The PDK used here is ASAP7 with modified .lib files: the timing, capacitance and power values were changed, while the .lef, .gds and wire RC files are unchanged. All results below are for the modified .lib, and differ from what the original PDK gives.

<file path="config.mk">
export PLATFORM = asap7
export DESIGN_NAME = bp_fe_bht_driver
export DESIGN_NICKNAME = d
export VERILOG_FILES = /design/src/rtl/bp_fe_bht_driver_pkg.sv /design/src/rtl/bp_fe_bht_inflight_fifo.sv /design/src/rtl/bp_fe_bht_driver.sv
export SDC_FILE = /design/constraint.sdc
export NUM_CORES = 1
export LEC_CHECK = 0
export BC_NLDM_LIB_FILES = /design/modified/asap7sc7p5t_AO_RVT_FF_nldm_211120.lib /design/modified/asap7sc7p5t_INVBUF_RVT_FF_nldm_220122.lib /design/modified/asap7sc7p5t_OA_RVT_FF_nldm_211120.lib /design/modified/asap7sc7p5t_SIMPLE_RVT_FF_nldm_211120.lib /design/modified/asap7sc7p5t_SEQ_RVT_FF_nldm_220123.lib
export BUFFER_PORTS_ARGS = -buffer_cell BUFx2_ASAP7_75t_R
export CAP_MARGIN = 10
export CORE_UTILIZATION = 55
export CORNER = BC
export CTS_CLUSTER_SIZE = 28
export DETAILED_ROUTE_END_ITERATION = 8
export PLACE_DENSITY = 0.8
export SLEW_MARGIN = 20
export SYNTH_ARGS = -nofsm -noshare
export SYNTH_HDL_FRONTEND = slang
export SYNTH_HIERARCHICAL = 1
export SYNTH_MINIMUM_KEEP_SIZE = 0
export SYNTH_SLANG_ARGS = --single-unit
</file>
<file path="constraint.sdc">
# times in ps, capacitances in fF
create_clock -name clk_i -period 510 [get_ports clk_i]
set_input_delay 102 -clock clk_i [delete_from_list [all_inputs] [get_ports clk_i]]
set_output_delay 102 -clock clk_i [all_outputs]
set_load 5 [all_outputs]
</file>
<file path="src/rtl/bp_fe_bht_driver_pkg.sv">
// Shared types and constants for the BHT driver and its in-flight queue.
// The BP_DRIVER_STATS_EN build macro adds resolve/mispredict counters to the driver.
package bp_fe_bht_driver_pkg;

    localparam int unsigned bht_idx_width_gp = 9;
    localparam int unsigned vaddr_width_gp = 39;
    localparam int unsigned inflight_els_gp = 4;

    // PC bits below this offset are instruction-alignment bits
    localparam int unsigned idx_offset_lp = 2;

    localparam int unsigned stat_width_lp = 32;

    typedef struct packed {
        logic [bht_idx_width_gp-1:0] idx;
        logic                        pred;
    } bht_entry_s;

    function automatic int unsigned entry_width(input int unsigned idx_w);
        return idx_w + 1;
    endfunction

endpackage

</file>
<file path="src/rtl/bp_fe_bht_inflight_fifo.sv">
// In-order queue of outstanding BHT lookups.
// Pointer/count FIFO; flush clears pointers and count and overrides push/pop.
module bp_fe_bht_inflight_fifo
    import bp_fe_bht_driver_pkg::*;
#(
    parameter int unsigned width_p = entry_width(bht_idx_width_gp),
    parameter int unsigned els_p   = inflight_els_gp
) (
    input  logic               clk_i,
    input  logic               reset_n_i,
    input  logic               flush_i,
    input  logic               push_i,
    input  logic [width_p-1:0] data_i,
    input  logic               pop_i,
    output logic [width_p-1:0] data_o,
    output logic               full_o,
    output logic               empty_o
);

    localparam int unsigned ptr_w = $clog2(els_p);
    localparam int unsigned cnt_w = ptr_w + 1;

    logic [width_p-1:0] mem [els_p];
    logic [ptr_w-1:0]   head_r;
    logic [ptr_w-1:0]   tail_r;
    logic [cnt_w-1:0]   count_r;
    logic               push_v;
    logic               pop_v;

    assign full_o  = (count_r == cnt_w'(els_p));
    assign empty_o = (count_r == '0);
    assign push_v  = push_i & ~full_o & ~flush_i;
    assign pop_v   = pop_i & ~empty_o & ~flush_i;
    assign data_o  = mem[head_r];

    always_ff @(posedge clk_i) begin
        if (push_v) begin
            mem[tail_r] <= data_i;
        end
    end

    // els_p is a power of two, so pointers wrap naturally
    always_ff @(posedge clk_i or negedge reset_n_i) begin
        if (!reset_n_i) begin
            head_r  <= '0;
            tail_r  <= '0;
            count_r <= '0;
        end else if (flush_i) begin
            head_r  <= '0;
            tail_r  <= '0;
            count_r <= '0;
        end else begin
            if (push_v) begin
                tail_r <= tail_r + ptr_w'(1);
            end
            if (pop_v) begin
                head_r <= head_r + ptr_w'(1);
            end
            count_r <= count_r + cnt_w'(push_v) - cnt_w'(pop_v);
        end
    end

endmodule

</file>
<file path="src/rtl/bp_fe_bht_driver.sv">
// Initiator side of the BHT read/update interface with an in-order in-flight queue.
// Define BP_DRIVER_STATS_EN to add saturating resolve/mispredict counters.
module bp_fe_bht_driver
    import bp_fe_bht_driver_pkg::*;
#(
    parameter int unsigned bht_idx_width_p = bht_idx_width_gp,
    parameter int unsigned vaddr_width_p   = vaddr_width_gp,
    parameter int unsigned inflight_els_p  = inflight_els_gp
) (
    input  logic                       clk_i,
    input  logic                       reset_n_i,
    input  logic                       fetch_v_i,
    input  logic [vaddr_width_p-1:0]   fetch_pc_i,
    output logic                       fetch_ready_o,
    output logic                       fetch_predict_o,
    input  logic                       resolve_v_i,
    input  logic                       resolve_taken_i,
    input  logic                       flush_i,
    output logic                       r_v_o,
    output logic [bht_idx_width_p-1:0] idx_r_o,
    input  logic                       predict_i,
    output logic                       w_v_o,
    output logic [bht_idx_width_p-1:0] idx_w_o,
    output logic                       correct_o,
`ifdef BP_DRIVER_STATS_EN
    output logic [stat_width_lp-1:0]   stat_resolves_o,
    output logic [stat_width_lp-1:0]   stat_mispredicts_o,
`endif
    output logic                       err_o
);

    localparam int unsigned idx_hi = bht_idx_width_p + idx_offset_lp - 1;
    localparam int unsigned ew     = entry_width(bht_idx_width_p);

    typedef struct packed {
        logic [bht_idx_width_p-1:0] idx;
        logic                       pred;
    } entry_s;

    entry_s push_entry;
    entry_s head_entry;
    logic   full;
    logic   empty;
    logic   push;
    logic   pop;
    logic   upd;
    logic   upd_correct;
    logic   unused_pc;

    assign fetch_ready_o   = ~full;
    assign r_v_o           = fetch_v_i & fetch_ready_o;
    assign idx_r_o         = fetch_pc_i[idx_hi:idx_offset_lp];
    assign fetch_predict_o = predict_i;

    // Only the index field of the PC is looked at
    assign unused_pc = ^{fetch_pc_i[vaddr_width_p-1:idx_hi+1],
                         fetch_pc_i[idx_offset_lp-1:0]};

    assign push       = r_v_o;
    assign pop        = resolve_v_i & ~empty;
    assign upd        = pop & ~flush_i;
    assign push_entry = '{idx: idx_r_o, pred: predict_i};

    assign upd_correct = (head_entry.pred == resolve_taken_i);

    bp_fe_bht_inflight_fifo #(
        .width_p (ew),
        .els_p   (inflight_els_p)
    ) fifo (
        .clk_i     (clk_i),
        .reset_n_i (reset_n_i),
        .flush_i   (flush_i),
        .push_i    (push),
        .data_i    (push_entry),
        .pop_i     (pop),
        .data_o    (head_entry),
        .full_o    (full),
        .empty_o   (empty)
    );

    always_ff @(posedge clk_i or negedge reset_n_i) begin
        if (!reset_n_i) begin
            w_v_o     <= 1'b0;
            idx_w_o   <= '0;
            correct_o <= 1'b0;
        end else begin
            w_v_o <= upd;
            if (upd) begin
                idx_w_o   <= head_entry.idx;
                correct_o <= upd_correct;
            end
        end
    end

    // Resolving with nothing outstanding is a protocol error; sticky until reset
    always_ff @(posedge clk_i or negedge reset_n_i) begin
        if (!reset_n_i) begin
            err_o <= 1'b0;
        end else if (resolve_v_i & empty) begin
            err_o <= 1'b1;
        end
    end

`ifdef BP_DRIVER_STATS_EN
    always_ff @(posedge clk_i or negedge reset_n_i) begin
        if (!reset_n_i) begin
            stat_resolves_o    <= '0;
            stat_mispredicts_o <= '0;
        end else if (upd) begin
            if (~&stat_resolves_o) begin
                stat_resolves_o <= stat_resolves_o + 1'b1;
            end
            if (!upd_correct && ~&stat_mispredicts_o) begin
                stat_mispredicts_o <= stat_mispredicts_o + 1'b1;
            end
        end
    end
`endif

endmodule

</file>
<file path="asap7_excerpts/config.mk">
# Excerpt of asap7/config.mk
# The design's config.mk overrides what is set with ?=.
export DONT_USE_CELLS          = *x1p*_ASAP7* *xp*_ASAP7*
export DONT_USE_CELLS          += SDF* ICG*
export PLACE_DENSITY ?= 0.60
export MIN_ROUTING_LAYER       ?= M2
export MIN_CLK_ROUTING_LAYER   ?= M4
export MAX_ROUTING_LAYER       ?= M7
</file>
<file path="asap7_excerpts/tech.lef">
# Excerpt of asap7/lef/asap7_tech_1x_201209.lef
LAYER M2
  TYPE ROUTING ;
  DIRECTION HORIZONTAL ;
  WIDTH 0.018 ;
  PITCH 0.045 0.036 ;
END M2
LAYER M3
  TYPE ROUTING ;
  DIRECTION VERTICAL ;
  PITCH 0.036 ;
  WIDTH 0.018 ;
END M3
LAYER M4
  TYPE ROUTING ;
  DIRECTION HORIZONTAL ;
  PITCH 0.048 ;
  WIDTH 0.024 ;
END M4
LAYER M5
  TYPE ROUTING ;
  DIRECTION VERTICAL ;
  PITCH 0.048 ;
  WIDTH 0.024 ;
END M5
LAYER M6
  TYPE ROUTING ;
  DIRECTION HORIZONTAL ;
  PITCH 0.064 ;
  WIDTH 0.032 ;
END M6
LAYER M7
  TYPE ROUTING ;
  DIRECTION VERTICAL ;
  PITCH 0.064 ;
  WIDTH 0.032 ;
  TYPE ROUTING ;
  DIRECTION VERTICAL ;
END M7
# Excerpt of asap7/lef/asap7sc7p5t_28_R_1x_220121a.lef
SITE asap7sc7p5t
  CLASS CORE ;
  SIZE 0.054 BY 0.270 ;
END asap7sc7p5t
</file>
<file path="asap7_excerpts/setRC.tcl">
# Excerpt of asap7/setRC.tcl
# Resistance in kohm and capacitance in fF, per um of wire. Final timing uses extracted values instead.
set_layer_rc -layer M2 -resistance 4.62311E-02 -capacitance 1.84542E-01
set_layer_rc -layer M3 -resistance 3.63251E-02 -capacitance 1.53955E-01
set_layer_rc -layer M4 -resistance 2.03083E-02 -capacitance 1.89434E-01
set_layer_rc -layer M5 -resistance 1.93005E-02 -capacitance 1.71593E-01
set_layer_rc -layer M6 -resistance 1.18619E-02 -capacitance 1.76146E-01
set_layer_rc -layer M7 -resistance 1.25311E-02 -capacitance 1.47030E-01
set_wire_rc -signal -resistance 3.23151E-02 -capacitance 1.73323E-01
set_wire_rc -clock -resistance 5.13971E-02 -capacitance 1.44549E-01
</file>
<file path="asap7_excerpts/modified/cells.lib">
/* modified .lib (not the original values) */
/* An excerpt, not the whole library; the values are the modified ones that the flow read. Cells:
   for some kinds of gate, the type with the most instances after synthesis of run 1. Some cells of
   the worst setup path after layout of run 1 are included. Some of that path's arcs have their
   delay table, with only the index points near the path's slews and loads. Of an arc's conditions,
   only those that set its delay on the path are kept. Further tables are examples, with their first
   few index points only. All files have the units and conditions of the first. Everything else is
   left out. */
/* /design/modified/asap7sc7p5t_AO_RVT_FF_nldm_211120.lib (modified) */
library (asap7sc7p5t_AO_RVT_FF_nldm_211120) {
  delay_model : table_lookup;
  capacitive_load_unit (1,ff);
  leakage_power_unit : "1pW";
  time_unit : "1ps";
  voltage_unit : "1V";
  nom_voltage : 0.77;
  lu_table_template (delay_template_7x7_x1) {
    variable_1 : input_net_transition;
    variable_2 : total_output_net_capacitance;
  }
  power_lut_template (power_template_7x7_x1) {
    variable_1 : input_transition_time;
    variable_2 : total_output_net_capacitance;
  }
  cell (AO21x1_ASAP7_75t_R) {
    area : 0.08748;
    leakage_power () {
      value : 90.2166;
    }
    pin (Y) {
      direction : output;
      function : "(A1 * A2) + (B)";
      max_capacitance : 46.08;
      timing () {
        related_pin : "A1";
        timing_sense : positive_unate;
        timing_type : combinational;
        cell_rise (delay_template_7x7_x1) {
          index_1 ("5, 10");
          index_2 ("0.72, 1.44");
          values ( \
            "10.9519, 12.9723", \
            "11.7317, 13.7554" \
          );
        }
      }
      internal_power () {
        related_pin : "B";
        when : "(!A1 * !A2)";
        rise_power (power_template_7x7_x1) {
          index_1 ("5, 10, 20");
          index_2 ("0.72, 1.44");
          values ( \
            "0.16816, 0.176071", \
            "0.160086, 0.166595", \
            "0.155358, 0.161259" \
          );
        }
      }
    }
    pin (A1) {
      direction : input;
      capacitance : 0.446406;
      rise_capacitance : 0.446406;
      fall_capacitance : 0.44035;
    }
    pin (A2) {
      direction : input;
      capacitance : 0.456605;
      rise_capacitance : 0.456605;
      fall_capacitance : 0.456481;
    }
    pin (B) {
      direction : input;
      capacitance : 0.456813;
      rise_capacitance : 0.451309;
      fall_capacitance : 0.456813;
    }
  }
}
/* /design/modified/asap7sc7p5t_INVBUF_RVT_FF_nldm_220122.lib (modified) */
library (asap7sc7p5t_INVBUF_RVT_FF_nldm_211120) {
  lu_table_template (delay_template_7x7_x1) {
    variable_1 : input_net_transition;
    variable_2 : total_output_net_capacitance;
  }
  cell (BUFx2_ASAP7_75t_R) {
    area : 0.0729;
    leakage_power () {
      value : 65.2339;
    }
    pin (Y) {
      direction : output;
      function : "A";
      max_capacitance : 92.16;
      timing () {
        related_pin : "A";
        timing_sense : positive_unate;
        timing_type : combinational;
        cell_rise (delay_template_7x7_x1) {
          index_1 ("5, 10");
          index_2 ("5.76, 11.52");
          values ( \
            "15.3975, 21.6055", \
            "16.6284, 22.8353" \
          );
        }
      }
    }
    pin (A) {
      direction : input;
      capacitance : 0.4097;
      rise_capacitance : 0.4097;
      fall_capacitance : 0.409461;
    }
  }
  cell (INVx1_ASAP7_75t_R) {
    area : 0.04374;
    leakage_power () {
      value : 41.4226;
    }
    pin (Y) {
      direction : output;
      function : "!A";
      max_capacitance : 46.08;
      timing () {
        related_pin : "A";
        timing_sense : negative_unate;
        timing_type : combinational;
        cell_rise (delay_template_7x7_x1) {
          index_1 ("5, 10");
          index_2 ("0.72, 1.44, 2.88, 5.76");
          values ( \
            "6.94988, 9.59248, 14.7671, 24.9734", \
            "8.92764, 11.8428, 16.9941, 27.2535" \
          );
        }
      }
    }
    pin (A) {
      direction : input;
      capacitance : 0.540136;
      rise_capacitance : 0.540106;
      fall_capacitance : 0.540136;
    }
  }
}
/* /design/modified/asap7sc7p5t_OA_RVT_FF_nldm_211120.lib (modified) */
library (asap7sc7p5t_OA_RVT_FF_nldm_211120) {
  lu_table_template (delay_template_7x7_x1) {
    variable_1 : input_net_transition;
    variable_2 : total_output_net_capacitance;
  }
  cell (OA211x2_ASAP7_75t_R) {
    area : 0.11664;
    pin (Y) {
      direction : output;
      function : "(A1 * B * C) + (A2 * B * C)";
      max_capacitance : 92.16;
      timing () {
        related_pin : "C";
        timing_sense : positive_unate;
        timing_type : combinational;
        when : "(A1 * A2 * B)";
        cell_fall (delay_template_7x7_x1) {
          index_1 ("5, 10, 20");
          index_2 ("1.44, 2.88");
          values ( \
            "36.9154, 40.8654", \
            "38.992, 42.9601", \
            "43.4538, 47.4285" \
          );
        }
      }
    }
    pin (A1) {
      direction : input;
      capacitance : 0.449168;
      rise_capacitance : 0.44541;
      fall_capacitance : 0.449168;
    }
    pin (A2) {
      direction : input;
      capacitance : 0.473448;
      rise_capacitance : 0.473156;
      fall_capacitance : 0.473448;
    }
    pin (B) {
      direction : input;
      capacitance : 0.362724;
      rise_capacitance : 0.362724;
      fall_capacitance : 0.357142;
    }
    pin (C) {
      direction : input;
      capacitance : 0.371227;
      rise_capacitance : 0.371227;
      fall_capacitance : 0.364488;
    }
  }
  cell (OA21x2_ASAP7_75t_R) {
    area : 0.10206;
    leakage_power () {
      value : 103.002;
    }
    pin (Y) {
      direction : output;
      function : "(A1 * B) + (A2 * B)";
      max_capacitance : 92.16;
    }
    pin (A1) {
      direction : input;
      capacitance : 0.513236;
      rise_capacitance : 0.5064;
      fall_capacitance : 0.513236;
    }
    pin (A2) {
      direction : input;
      capacitance : 0.538247;
      rise_capacitance : 0.538247;
      fall_capacitance : 0.538189;
    }
    pin (B) {
      direction : input;
      capacitance : 0.528146;
      rise_capacitance : 0.528146;
      fall_capacitance : 0.522279;
    }
  }
}
/* /design/modified/asap7sc7p5t_SIMPLE_RVT_FF_nldm_211120.lib (modified) */
library (asap7sc7p5t_SIMPLE_RVT_FF_nldm_250407) {
  lu_table_template (delay_template_7x7) {
    variable_1 : input_net_transition;
    variable_2 : total_output_net_capacitance;
  }
  power_lut_template (power_template_7x7) {
    variable_1 : input_transition_time;
    variable_2 : total_output_net_capacitance;
  }
  cell (AND2x2_ASAP7_75t_R) {
    area : 0.08748;
    pin (Y) {
      direction : output;
      function : "(A * B)";
      max_capacitance : 92.16;
      timing () {
        related_pin : "B";
        timing_sense : positive_unate;
        timing_type : combinational;
        cell_rise (delay_template_7x7) {
          index_1 ("5, 10");
          index_2 ("1.44, 2.88");
          values ( \
            "11.6421, 13.6512", \
            "12.8059, 14.8063" \
          );
        }
      }
    }
    pin (A) {
      direction : input;
      capacitance : 0.452422;
      rise_capacitance : 0.452422;
      fall_capacitance : 0.443389;
    }
    pin (B) {
      direction : input;
      capacitance : 0.461609;
      rise_capacitance : 0.460911;
      fall_capacitance : 0.461609;
    }
  }
  cell (AND3x1_ASAP7_75t_R) {
    area : 0.08748;
    cell_leakage_power : 45.7824;
    leakage_power () {
      value : 45.7824;
    }
    pin (Y) {
      direction : output;
      function : "(A * B * C)";
      max_capacitance : 46.08;
      internal_power () {
        related_pin : "C";
        rise_power (power_template_7x7) {
          index_1 ("5, 10");
          index_2 ("0.72, 1.44, 2.88");
          values ( \
            "0.296942, 0.305006, 0.314737", \
            "0.288187, 0.296164, 0.305925" \
          );
        }
      }
    }
    pin (A) {
      direction : input;
      capacitance : 0.522658;
      rise_capacitance : 0.521938;
      fall_capacitance : 0.522658;
    }
    pin (B) {
      direction : input;
      capacitance : 0.489958;
      rise_capacitance : 0.489958;
      fall_capacitance : 0.481021;
    }
    pin (C) {
      direction : input;
      capacitance : 0.516334;
      rise_capacitance : 0.516334;
      fall_capacitance : 0.506782;
    }
  }
  cell (FAx1_ASAP7_75t_R) {
    area : 0.20412;
    cell_leakage_power : 125.07;
    leakage_power () {
      value : 125.07;
    }
    pin (CON) {
      direction : output;
      function : "(!A * !B) + (!A * !CI) + (!B * !CI)";
      max_capacitance : 46.08;
      timing () {
        related_pin : "B";
        timing_sense : negative_unate;
        timing_type : combinational;
        when : "(A * !CI)";
        cell_fall (delay_template_7x7) {
          index_1 ("5, 10, 20");
          index_2 ("0.72, 1.44");
          values ( \
            "13.4047, 16.728", \
            "14.9214, 18.289", \
            "18.1094, 21.5044" \
          );
        }
      }
    }
    pin (SN) {
      direction : output;
      function : "(A * B * !CI) + (A * !B * CI) + (!A * B * CI) + (!A * !B * !CI)";
      max_capacitance : 46.08;
    }
    pin (A) {
      direction : input;
      capacitance : 1.81852;
      rise_capacitance : 1.81852;
      fall_capacitance : 1.81685;
    }
    pin (B) {
      direction : input;
      capacitance : 1.99536;
      rise_capacitance : 1.99245;
      fall_capacitance : 1.99536;
    }
    pin (CI) {
      direction : input;
      capacitance : 1.46965;
      rise_capacitance : 1.46765;
      fall_capacitance : 1.46965;
    }
  }
  cell (NAND2x1_ASAP7_75t_R) {
    area : 0.08748;
    cell_leakage_power : 43.8137;
    leakage_power () {
      value : 43.8137;
    }
    pin (Y) {
      direction : output;
      function : "(!A) + (!B)";
      max_capacitance : 46.08;
      timing () {
        related_pin : "A";
        timing_sense : negative_unate;
        timing_type : combinational;
        cell_rise (delay_template_7x7) {
          index_1 ("5, 10, 20");
          index_2 ("0.72, 1.44");
          values ( \
            "6.66925, 8.39119", \
            "8.07882, 9.81105", \
            "10.5731, 12.6342" \
          );
        }
      }
    }
    pin (A) {
      direction : input;
      capacitance : 0.798445;
      rise_capacitance : 0.798445;
      fall_capacitance : 0.773529;
    }
    pin (B) {
      direction : input;
      capacitance : 0.799607;
      rise_capacitance : 0.798416;
      fall_capacitance : 0.799607;
    }
  }
  cell (NOR2x1_ASAP7_75t_R) {
    area : 0.08748;
    cell_leakage_power : 60.0935;
    leakage_power () {
      value : 60.0935;
    }
    pin (Y) {
      direction : output;
      function : "(!A * !B)";
      max_capacitance : 46.08;
      timing () {
        related_pin : "A";
        timing_sense : negative_unate;
        timing_type : combinational;
        cell_rise (delay_template_7x7) {
          index_1 ("5, 10, 20");
          index_2 ("0.72, 1.44, 2.88");
          values ( \
            "9.19834, 11.7593, 16.7682", \
            "10.8506, 13.4933, 18.5272", \
            "12.9791, 16.13, 21.7235" \
          );
        }
      }
    }
    pin (A) {
      direction : input;
      capacitance : 0.795291;
      rise_capacitance : 0.768508;
      fall_capacitance : 0.795291;
    }
    pin (B) {
      direction : input;
      capacitance : 0.806059;
      rise_capacitance : 0.806059;
      fall_capacitance : 0.804628;
    }
  }
  cell (OR3x1_ASAP7_75t_R) {
    area : 0.08748;
    pin (Y) {
      direction : output;
      function : "(A) + (B) + (C)";
      max_capacitance : 46.08;
      timing () {
        related_pin : "C";
        timing_sense : positive_unate;
        timing_type : combinational;
        cell_fall (delay_template_7x7) {
          index_1 ("40, 80");
          index_2 ("0.72, 1.44, 2.88");
          values ( \
            "22.1488, 24.4972, 28.3982", \
            "25.6932, 28.1376, 32.1536" \
          );
        }
      }
    }
    pin (A) {
      direction : input;
      capacitance : 0.444513;
      rise_capacitance : 0.444513;
      fall_capacitance : 0.443678;
    }
    pin (B) {
      direction : input;
      capacitance : 0.416967;
      rise_capacitance : 0.408993;
      fall_capacitance : 0.416967;
    }
    pin (C) {
      direction : input;
      capacitance : 0.439462;
      rise_capacitance : 0.430551;
      fall_capacitance : 0.439462;
    }
  }
  cell (OR4x1_ASAP7_75t_R) {
    area : 0.10206;
    cell_leakage_power : 68.973;
    leakage_power () {
      value : 68.973;
    }
    pin (Y) {
      direction : output;
      function : "(A) + (B) + (C) + (D)";
      max_capacitance : 46.08;
    }
    pin (A) {
      direction : input;
      capacitance : 0.446712;
      rise_capacitance : 0.446712;
      fall_capacitance : 0.445658;
    }
    pin (B) {
      direction : input;
      capacitance : 0.417279;
      rise_capacitance : 0.409458;
      fall_capacitance : 0.417279;
    }
    pin (C) {
      direction : input;
      capacitance : 0.416387;
      rise_capacitance : 0.407773;
      fall_capacitance : 0.416387;
    }
    pin (D) {
      direction : input;
      capacitance : 0.428701;
      rise_capacitance : 0.419336;
      fall_capacitance : 0.428701;
    }
  }
  cell (TIEHIx1_ASAP7_75t_R) {
    area : 0.04374;
    cell_leakage_power : 0.821604;
    leakage_power () {
      value : 0.821604;
    }
    pin (H) {
      direction : output;
      function : "1";
    }
  }
  cell (XNOR2x2_ASAP7_75t_R) {
    area : 0.16038;
    cell_leakage_power : 169.802;
    leakage_power () {
      value : 169.802;
    }
    pin (Y) {
      direction : output;
      function : "(A * B) + (!A * !B)";
      max_capacitance : 92.16;
      timing () {
        related_pin : "B";
        timing_sense : non_unate;
        timing_type : combinational;
        cell_rise (delay_template_7x7) {
          index_1 ("5, 10, 20, 40");
          index_2 ("1.44, 2.88, 5.76");
          values ( \
            "15.8187, 17.5917, 20.7601", \
            "16.9634, 18.731, 21.9032", \
            "19.0182, 20.7847, 23.9593", \
            "21.8275, 23.5958, 26.772" \
          );
        }
      }
    }
    pin (A) {
      direction : input;
      capacitance : 0.779213;
      rise_capacitance : 0.774598;
      fall_capacitance : 0.779213;
    }
    pin (B) {
      direction : input;
      capacitance : 0.730325;
      rise_capacitance : 0.730325;
      fall_capacitance : 0.661116;
    }
  }
}
/* /design/modified/asap7sc7p5t_SEQ_RVT_FF_nldm_220123.lib (modified) */
library (asap7sc7p5t_SEQ_RVT_FF_nldm_220123) {
  lu_table_template (delay_template_7x7) {
    variable_1 : input_net_transition;
    variable_2 : total_output_net_capacitance;
  }
  power_lut_template (passive_power_template_7x1) {
    variable_1 : input_transition_time;
  }
  cell (DFFHQNx1_ASAP7_75t_R) {
    area : 0.2916;
    leakage_power () {
      value : 135.628;
    }
    pin (QN) {
      direction : output;
      function : "IQN";
      max_capacitance : 46.08;
      timing () {
        related_pin : "CLK";
        timing_sense : non_unate;
        timing_type : rising_edge;
        cell_rise (delay_template_7x7) {
          index_1 ("5, 10, 20");
          index_2 ("0.72, 1.44, 2.88");
          values ( \
            "30.0419, 33.0067, 37.8543", \
            "31.4417, 34.3712, 39.2243", \
            "33.7236, 36.6902, 41.5369" \
          );
        }
      }
    }
    pin (CLK) {
      direction : input;
      capacitance : 0.490689;
      rise_capacitance : 0.486402;
      fall_capacitance : 0.490689;
      internal_power () {
        when : "(!D * !QN)";
        fall_power (passive_power_template_7x1) {
          index_1 ("5, 10");
          values ( \
            "0.948919, 0.94126" \
          );
        }
      }
    }
    pin (D) {
      direction : input;
      capacitance : 0.584069;
      rise_capacitance : 0.584069;
      fall_capacitance : 0.582101;
    }
    ff (IQN,IQNN) {
      clocked_on : "CLK";
      next_state : "!D";
    }
  }
}
</file>
Results with the modified .lib:
## The excerpt's cells in the synthesized netlist of run 1

Cells by type:

| library cell | count | total area (µm²) |
|---|---|---|
| AO21x1 | 63 | 5.511 |
| INVx1 | 60 | 2.624 |
| DFFHQNx1 | 40 | 11.664 |
| AND3x1 | 40 | 3.499 |
| BUFx2 | 25 | 1.822 |
| OA21x2 | 16 | 1.633 |
| NAND2x1 | 14 | 1.225 |
| NOR2x1 | 13 | 1.137 |
| OA211x2 | 11 | 1.283 |
| OR4x1 | 10 | 1.021 |
| AND2x2 | 10 | 0.875 |
| XNOR2x2 | 5 | 0.802 |
| OR3x1 | 3 | 0.262 |
| TIEHIx1 | 2 | 0.087 |
| FAx1 | 1 | 0.204 |
| other types (11) | 33 | 9.098 |
| total | 346 | 42.749 |

## Worst setup path after layout of run 1, arc by arc

With extracted wires. A load is pins plus wire; the timer also models wire resistance, so a delay can differ from the table's value at that load.

| launch | value |
|---|---|
| path type | input to register |
| input arrival | 102.0 ps |

Arc by arc:

| library cell | timing arc | transitions | wire delay to the input (ps) | slew at the input (ps) | fanout | load capacitance (fF) | arc delay (ps) |
|---|---|---|---|---|---|---|---|
| BUFx2 | A to Y | rise to rise | 0.0 | 0.1 | 15 | 10.57 | 17.9 |
| INVx3 | A to Y | rise to fall | 2.2 | 30.3 | 7 | 4.10 | 14.5 |
| OA211x2 | C to Y | fall to fall | 0.8 | 19.7 | 1 | 0.65 | 41.1 |
| BUFx3 | A to Y | fall to fall | 0.1 | 12.5 | 48 | 32.39 | 21.3 |
| OR3x1 | C to Y | fall to fall | 2.1 | 53.2 | 1 | 0.56 | 22.8 |
| INVx1 | A to Y | fall to rise | 0.0 | 7.4 | 1 | 2.02 | 12.7 |
| FAx1 | B to CON | rise to fall | 0.1 | 19.4 | 1 | 0.73 | 17.9 |
| XNOR2x2 | B to Y | fall to rise | 0.0 | 23.0 | 1 | 0.78 | 18.6 |
| XNOR2x2 | B to Y | rise to rise | 0.1 | 5.7 | 1 | 0.60 | 14.9 |
| AND2x2 | B to Y | rise to rise | 0.0 | 5.2 | 1 | 0.76 | 10.7 |

| end of the path | value |
|---|---|
| arrival | 300.1 ps |
| required time | 529.6 ps |
| slack | 229.6 ps |

Results with the modified .lib:
==> metrics.md, run 1 <==
| Metric | Value |
|---|---|
| Reg area | `18.87 sq um` |
| Clock Tree Root | `BUFx2` |
| Most frequent cell after synthesis | `AO21x1` |
| Finished Layout Cells | `454` |
| Post-layout min period | `280.4 ps` |
| Vias in the first global route | `2656` |
| Ratio of cells with drive above 1 in the final layout | `0.2692` |
| Slowest cell on the critical path | `OA211x2` |
| Remaining DRCs | `0` |
| Warnings, synthesis | `33` |
| Fmax | `3.566 GHz` |
| Die ar. | `117.0 sq um` |
| Clk slew on worst S/H paths | `17 ps` |
| CP max FO | `48` |
| Period utilization | `0.5499` |
| Clock tree from TritonCTS | `done` |
| Setup crit start kind | `input port` |
| DR iter-0 viols | `87` |
| Worst slew pin tran | `199.7 ps` |
| Cells after Synth | `346` |
| Multi-input gate area | `18.52 sq um` |
| Diodes inserted | `0` |
| RR Endpoint | `fifo/count_r[2]` |
| Hold Fails Final Rpt | `0` |
| Overall Global Routing Usage | `0.08079` |
| R2R depth | `12` |
| Post-CTS Setup Repair Bufs | `0` |
| Clock Tree Buf Depth | `2` |
| Max transition margin | `0.3758` |
| Core area | `75.58 sq um` |
| CTS Buf Count | `9` |
| R2R setup slack | `245 ps` |
| Worst Skew | `2.478 ps` |
| Via density per instance | `6.405` |
| Post-CTS resize count | `0` |
| Avg WL per Cell | `1.593 um` |
| Syn_area_per_cell | `0.1236 sq um` |
| Worst-Skew Late Latency | `32 ps` |
| Synthesized flop and latch total | `59` |
| H-tree depth | `3` |
| GR Overflow Total | `0` |
| Initial Util | `0.5656` |
| Cell taking the most area after synthesis | `DFFHQNx1` |
| Clock sinks | `59` |
| Max Cap Violations | `0` |
| Peak supply drop | `3.850 mV` |
| Final setup viols | `0` |
| Synth area leaders | `DFFHQNx1, DFFASRHQNx1, AO21x1` |
| Crit-path cells | `BUFx2 > INVx3 > OA211x2 > BUFx3 > OR3x1 > INVx1 > FAx1 > XNOR2x2 > XNOR2x2 > AND2x2` |
| Crit path required time | `530 ps` |
| Worst hold path type | `flop to flop` |
| Post-synthesis cell type count | `26` |
| Hold Path Stages | `2` |
| Register area share after synthesis | `0.4413` |
| Pre-Repair DR Iteration Count | `4` |
| Io pins | `70` |
| PortBufs | `39` |
| Max incr delay on CP | `41 ps` |
| Post-synth top cells | `AO21x1, INVx1, AND3x1, DFFHQNx1, BUFx2` |
| Detailed Route WL | `723 um` |
| CTS Hold Bufs | `0` |
| CP bufs+invs | `4` |
| First-pass GRT wire length | `1183 um` |
| Cell repeated most along the worst path | `XNOR2x2` |
| Mapped cell area | `42.75 sq um` |
| Post-synth top flop | `DFFHQNx1` |
| Synth async-reset ratio | `0.3220` |
| Setup TNS | `0 ps` |
| Final RePlAce weighted congestion | `0.5397` |
| Synth top area share | `0.2729` |
| Fill count | `436` |
| CP delay by family, top | `buffers and inverters` |
| ANT nets after route | `0` |
| Worst hold path startpoint | `fifo/mem[0][3]` |
| Die Width | `10.82 um` |
| Pwr dens | `17860 nW/um^2` |
| # nets final | `432` |
| CP endpoint kind | `flop` |
| Post-DP HPWL | `496.5 um` |
| Pin count of the biggest net entering global routing | `49` |
| Setup CP Type | `input port to flop` |
| Data arrival, critical path | `300 ps` |
| Layout area overhead | `10.03%` |
| Status | `complete, no violations` |
| RSZ-0062 raised after global routing | `false` |
| Vias | `2908` |
| Chip height | `10.82 um` |
| Stages on worst setup path | `10` |
| RR Startpoint | `fifo/count_r[1]` |
| Max Slew Vio Count | `0` |
| Row cnt | `32` |
| Inst Count DP | `438` |
| LEAKAGE | `23.32 nW` |
| Hold Path End | `fifo/mem[0][3]` |
-- worst max-delay path by stage --
stage,slack (ps),start,to
6_report,230,flush_i,fifo/count_r[2]
3_5_place_dp,190,flush_i,fifo/count_r[2]
5_1_grt,222,flush_i,fifo/count_r[2]
2_1_floorplan,232,fetch_v_i,fifo/count_r[2]
3_3_place_gp,190,flush_i,fifo/count_r[2]
4_1_cts,224,flush_i,fifo/count_r[2]
-- sequential cells by signal, summed over array words and instances, names as in the netlist --
signal	flops
err_o	1
fifo/tail_r	2
fifo/head_r	2
fifo/count_r	3
w_v_o	1
fifo/mem	40
idx_w_o	9
correct_o	1
-- report_power, final --
group          internal (W)  switching, W
Combinational      0.000186      0.000145
Clock             0.0000285     0.0000623
Sequential         0.000382     0.0000359
Total              0.000597      0.000243
-- tightest hold or removal path, cell delays in order, from the launching register on --
cell and delay [ps]:
DFFHQNx1 31, INVx1 8, AO21x1 13
-- placed cells by master, fill, tap and decap left out, types with 3 or more instances in the layout --
cell          n
OR3x1         3
AO21x1       63
OA21x2       16
BUFx2        49
OA211x2      11
XNOR2x2       5
NAND2x1      14
AND2x2       10
AND3x1       40
TIEHIx1      19
DFFASRHQNx1  19
DFFHQNx1     40
INVx1        60
NOR2x1       13
INVx3         5
OR4x1        10
-- layer usage --
metal,track usage,vias to the layer above,wire (um)
M1,-,1173,-
M2,0.1885,1531,274
M3,0.1492,178,330
M4,0.03102,26,97
M5,0.02889,0,21
M6,0,0,0
M7,0,-,0
-- layout make-up --
| cell class | instances | share of cell area |
|---|---|---|
| clock inverter | 6 | 0.01023 |
| clock buffer | 10 | 0.01550 |
| sequential | 59 | 0.4011 |
| timing repair buffer | 40 | 0.06231 |
| tie | 19 | 0.01767 |
| inverter | 63 | 0.05983 |
| tap | 64 | 0.03968 |
| multi-input combinational | 193 | 0.3937 |
-- cell families (layout without fill, tap and decap cells) --
logic type,count (synthesis),count (layout),synth area share
compound gates,93,93,0.2067
other cells,2,19,0.002046
simple gates,93,93,0.1992
xor+xnor,6,6,0.02251
fa+ha+maj,1,1,0.004775
buf+inv,92,119,0.1235
flops,59,59,0.4413
-- through the flow --
step | cell area [sq um] | power (W) | worst slack [ps] | hold slack (ps) | util
floorplan | 43.49 | 0.0007210 | 231.5 | 39.96 | -
global placement | 45.82 | 0.0007528 | 190.5 | 40.93 | 0.6063
detailed placement | 45.82 | 0.0007573 | 190.4 | 41.01 | 0.6063
CTS | 47.04 | 0.0008417 | 223.5 | 41.47 | 0.6223
global route | 47.04 | 0.0008643 | 222.1 | 41.69 | 0.6223
finish | 47.04 | 0.0008400 | 229.6 | 41.43 | 0.6223
(Power assumes the default switching activity.)
==> run 2, diff against run 1 <==
- clock period: 510 -> 280 ps (I/O delays scaled with it)
Results with the modified .lib:
==> run 2 against run 1 <==
Core utilization grew 0.37 points; clock skew grew 0.45 ps; global-route usage hardly changed; wire length shrank 0.69%; sequential share of layout area is 0.23 points lower; register-to-register slack worse by 200 ps; combinational power rose by 83%; worst setup slack got worse by 190 ps; die area is the same; critical path type is now flop to flop; critical endpoint is now fifo/mem[3][9]; highest routed layer unchanged.
==> metrics.md, run 2 (same netlist as run 1, synthesis figures left out) <==
| Metric | Value |
|---|---|
| Status | `complete, no violations` |
| Pwr dens | `32200 nW/um^2` |
| Sequential share of power | `0.496` |
| Post-CTS resize count | `0` |
| Clock tree from TritonCTS | `done` |
| Diodes inserted | `0` |
| Clock sinks | `59` |
| CTS Hold Bufs | `0` |
| Commonest non-fill, non-tap cells in the layout | `AO21x1, INVx1, BUFx2` |
| PortBufs | `39` |
| LEAKAGE | `23.71 nW` |
| Max transition margin | `0.7189` |
| Crit path required time | `305 ps` |
| Io pins | `70` |
| ANT nets after route | `0` |
| Post-CTS Setup Repair Bufs | `0` |
| RSZ-0062 raised after global routing | `false` |
| CP max FO | `47` |
| Row cnt | `32` |
| Fmax | `4.196 GHz` |
| Max reg flops | `40` |
| # nets final | `435` |
| Overall Global Routing Usage | `0.08059` |
| M3 WL post-DR | `321 um` |
| Post-DP HPWL | `494.5 um` |
| Clock Tree Buf Depth | `2` |
| Setup CP Type | `flop to flop` |
| M2 WL | `282 um` |
| Vias | `2906` |
| Largest Register | `fifo/mem` |
| Max Cap Violations | `0` |
| Clk slew on worst S/H paths | `18 ps` |
| Core area | `75.58 sq um` |
| Largest registers | `fifo/mem: 40 flops, idx_w_o: 9 flops, fifo/count_r: 3 flops` |
| Worst Skew | `2.927 ps` |
| Pre-Repair DR Iteration Count | `4` |
| Remaining DRCs | `0` |
| Ratio of cells with drive above 1 in the final layout | `0.2723` |
| Final setup viols | `0` |
| Layout area overhead | `10.67%` |
| Data arrival, critical path | `263 ps` |
| Die ar. | `117.0 sq um` |
| Detailed Route WL | `718 um` |
| CP endpoint kind | `flop` |
| Initial Util | `0.5656` |
| Clock Power Share | `0.106` |
| Setup TNS | `0 ps` |
| Chip height | `10.82 um` |
| Clock Tree Root | `BUFx2` |
| H-tree depth | `3` |
| Pin count of the biggest net entering global routing | `48` |
| Routed wl M4 | `92 um` |
| CTS Buf Count | `9` |
| Vias in the first global route | `2703` |
| Setup crit start kind | `flop` |
| Period utilization | `0.8511` |
| Combinational group share of total power | `0.398` |
| First-pass GRT wire length | `1179 um` |
| Worst-Skew Late Latency | `33 ps` |
| Avg WL per Cell | `1.571 um` |
| Max Slew Vio Count | `0` |
| Post-layout min period | `238.3 ps` |
| Peak supply drop | `6.411 mV` |
| Hold Fails Final Rpt | `0` |
| Worst slew pin tran | `89.97 ps` |
| Commonest non-fill, non-tap cell in the layout | `AO21x1` |
| Die Width | `10.82 um` |
| Final RePlAce weighted congestion | `0.5594` |
| Internal | `0.001081 W` |
| Via density per instance | `6.359` |
| DR iter-0 viols | `82` |
| Net Sw Power | `0.0004419 W` |
| Pwr Total | `0.001523 W` |
| GR Overflow Total | `0` |
| Fill count | `411` |
| Switch share | `0.2901` |
| Worst hold path type | `input port to asynchronous set/reset pin` |
-- run 2: cell count changes in the layout (fill, tap and decap cells not counted), sizes merged --
cell,delta
INV,+1
BUF,+2
-- run 2: worst paths after layout --
check	slack (ps)	endpoint	cells past startpoint	from
max in group asynchronous	242	fifo/tail_r[0]	1	reset_n_i
worst min-delay path	26	fifo/count_r[2]	1	reset_n_i
worst max register to register	42	fifo/mem[3][9]	8	fifo/count_r[0]
worst max-delay path	42	fifo/mem[3][9]	8	fifo/count_r[0]
min in group clk_i	35	err_o	2	resolve_v_i
worst min register to register	42	fifo/mem[0][1]	2	fifo/mem[0][1]
-- run 2: metal layers --
metal | GRT usage | up-vias | part of all wire
M1 | - | 1179 | -
M2 | 0.1911 | 1528 | 0.39
M3 | 0.1468 | 177 | 0.45
M4 | 0.03422 | 22 | 0.13
M5 | 0.02481 | 0 | 0.029
M6 | 0 | 0 | 0
M7 | 0 | - | 0
-- run 2: through the flow --
step                std cells  hold slack [ps]    util  setup slack [ps]  area, sq um
global route              457            25.01  0.6260             32.84        47.31
floorplan                 363            39.96       -             8.119        43.49
CTS                       457            25.96  0.6260             42.62        47.31
global placement          441            40.83  0.6105             40.96        46.15
finish                    457            25.76  0.6260             41.70        47.31
detailed placement        441            40.95  0.6105             39.20        46.15
-- run 2: layout make-up --
type	count	area, sq um	area share
Clock buffer	9	0.6561	0.01387
Clock inverter	7	0.5103	0.01079
Inverter	63	2.814	0.05948
Multi-Input combinational cell	193	18.52	0.3914
Sequential cell	59	18.87	0.3988
Tap cell	64	1.866	0.03945
Tie cell	19	0.8311	0.01757
Timing Repair Buffer	43	3.251	0.06872
-- run 2: worst max-delay path: stages, from the launching register on --
cell	delay, ps
DFFASRHQNx1	46
NAND2x1	12
NOR2x1	11
INVx1	10
AND2x2	16
OA211x2	37
BUFx3	23
NAND2x1	39
AO21x1	17
-- run 2: power by group through the flow --
| stage | combinational, W | sequential (W) | clock (W) |
|---|---|---|---|
| CTS | 0.000608 | 0.000756 | 0.000162 |
| floorplan | 0.000553 | 0.000760 | 0 |
| detailed placement | 0.000606 | 0.000771 | 0 |
| finish | 0.000607 | 0.000755 | 0.000162 |
| global route | 0.000635 | 0.000763 | 0.000171 |
| global placement | 0.000600 | 0.000770 | 0 |
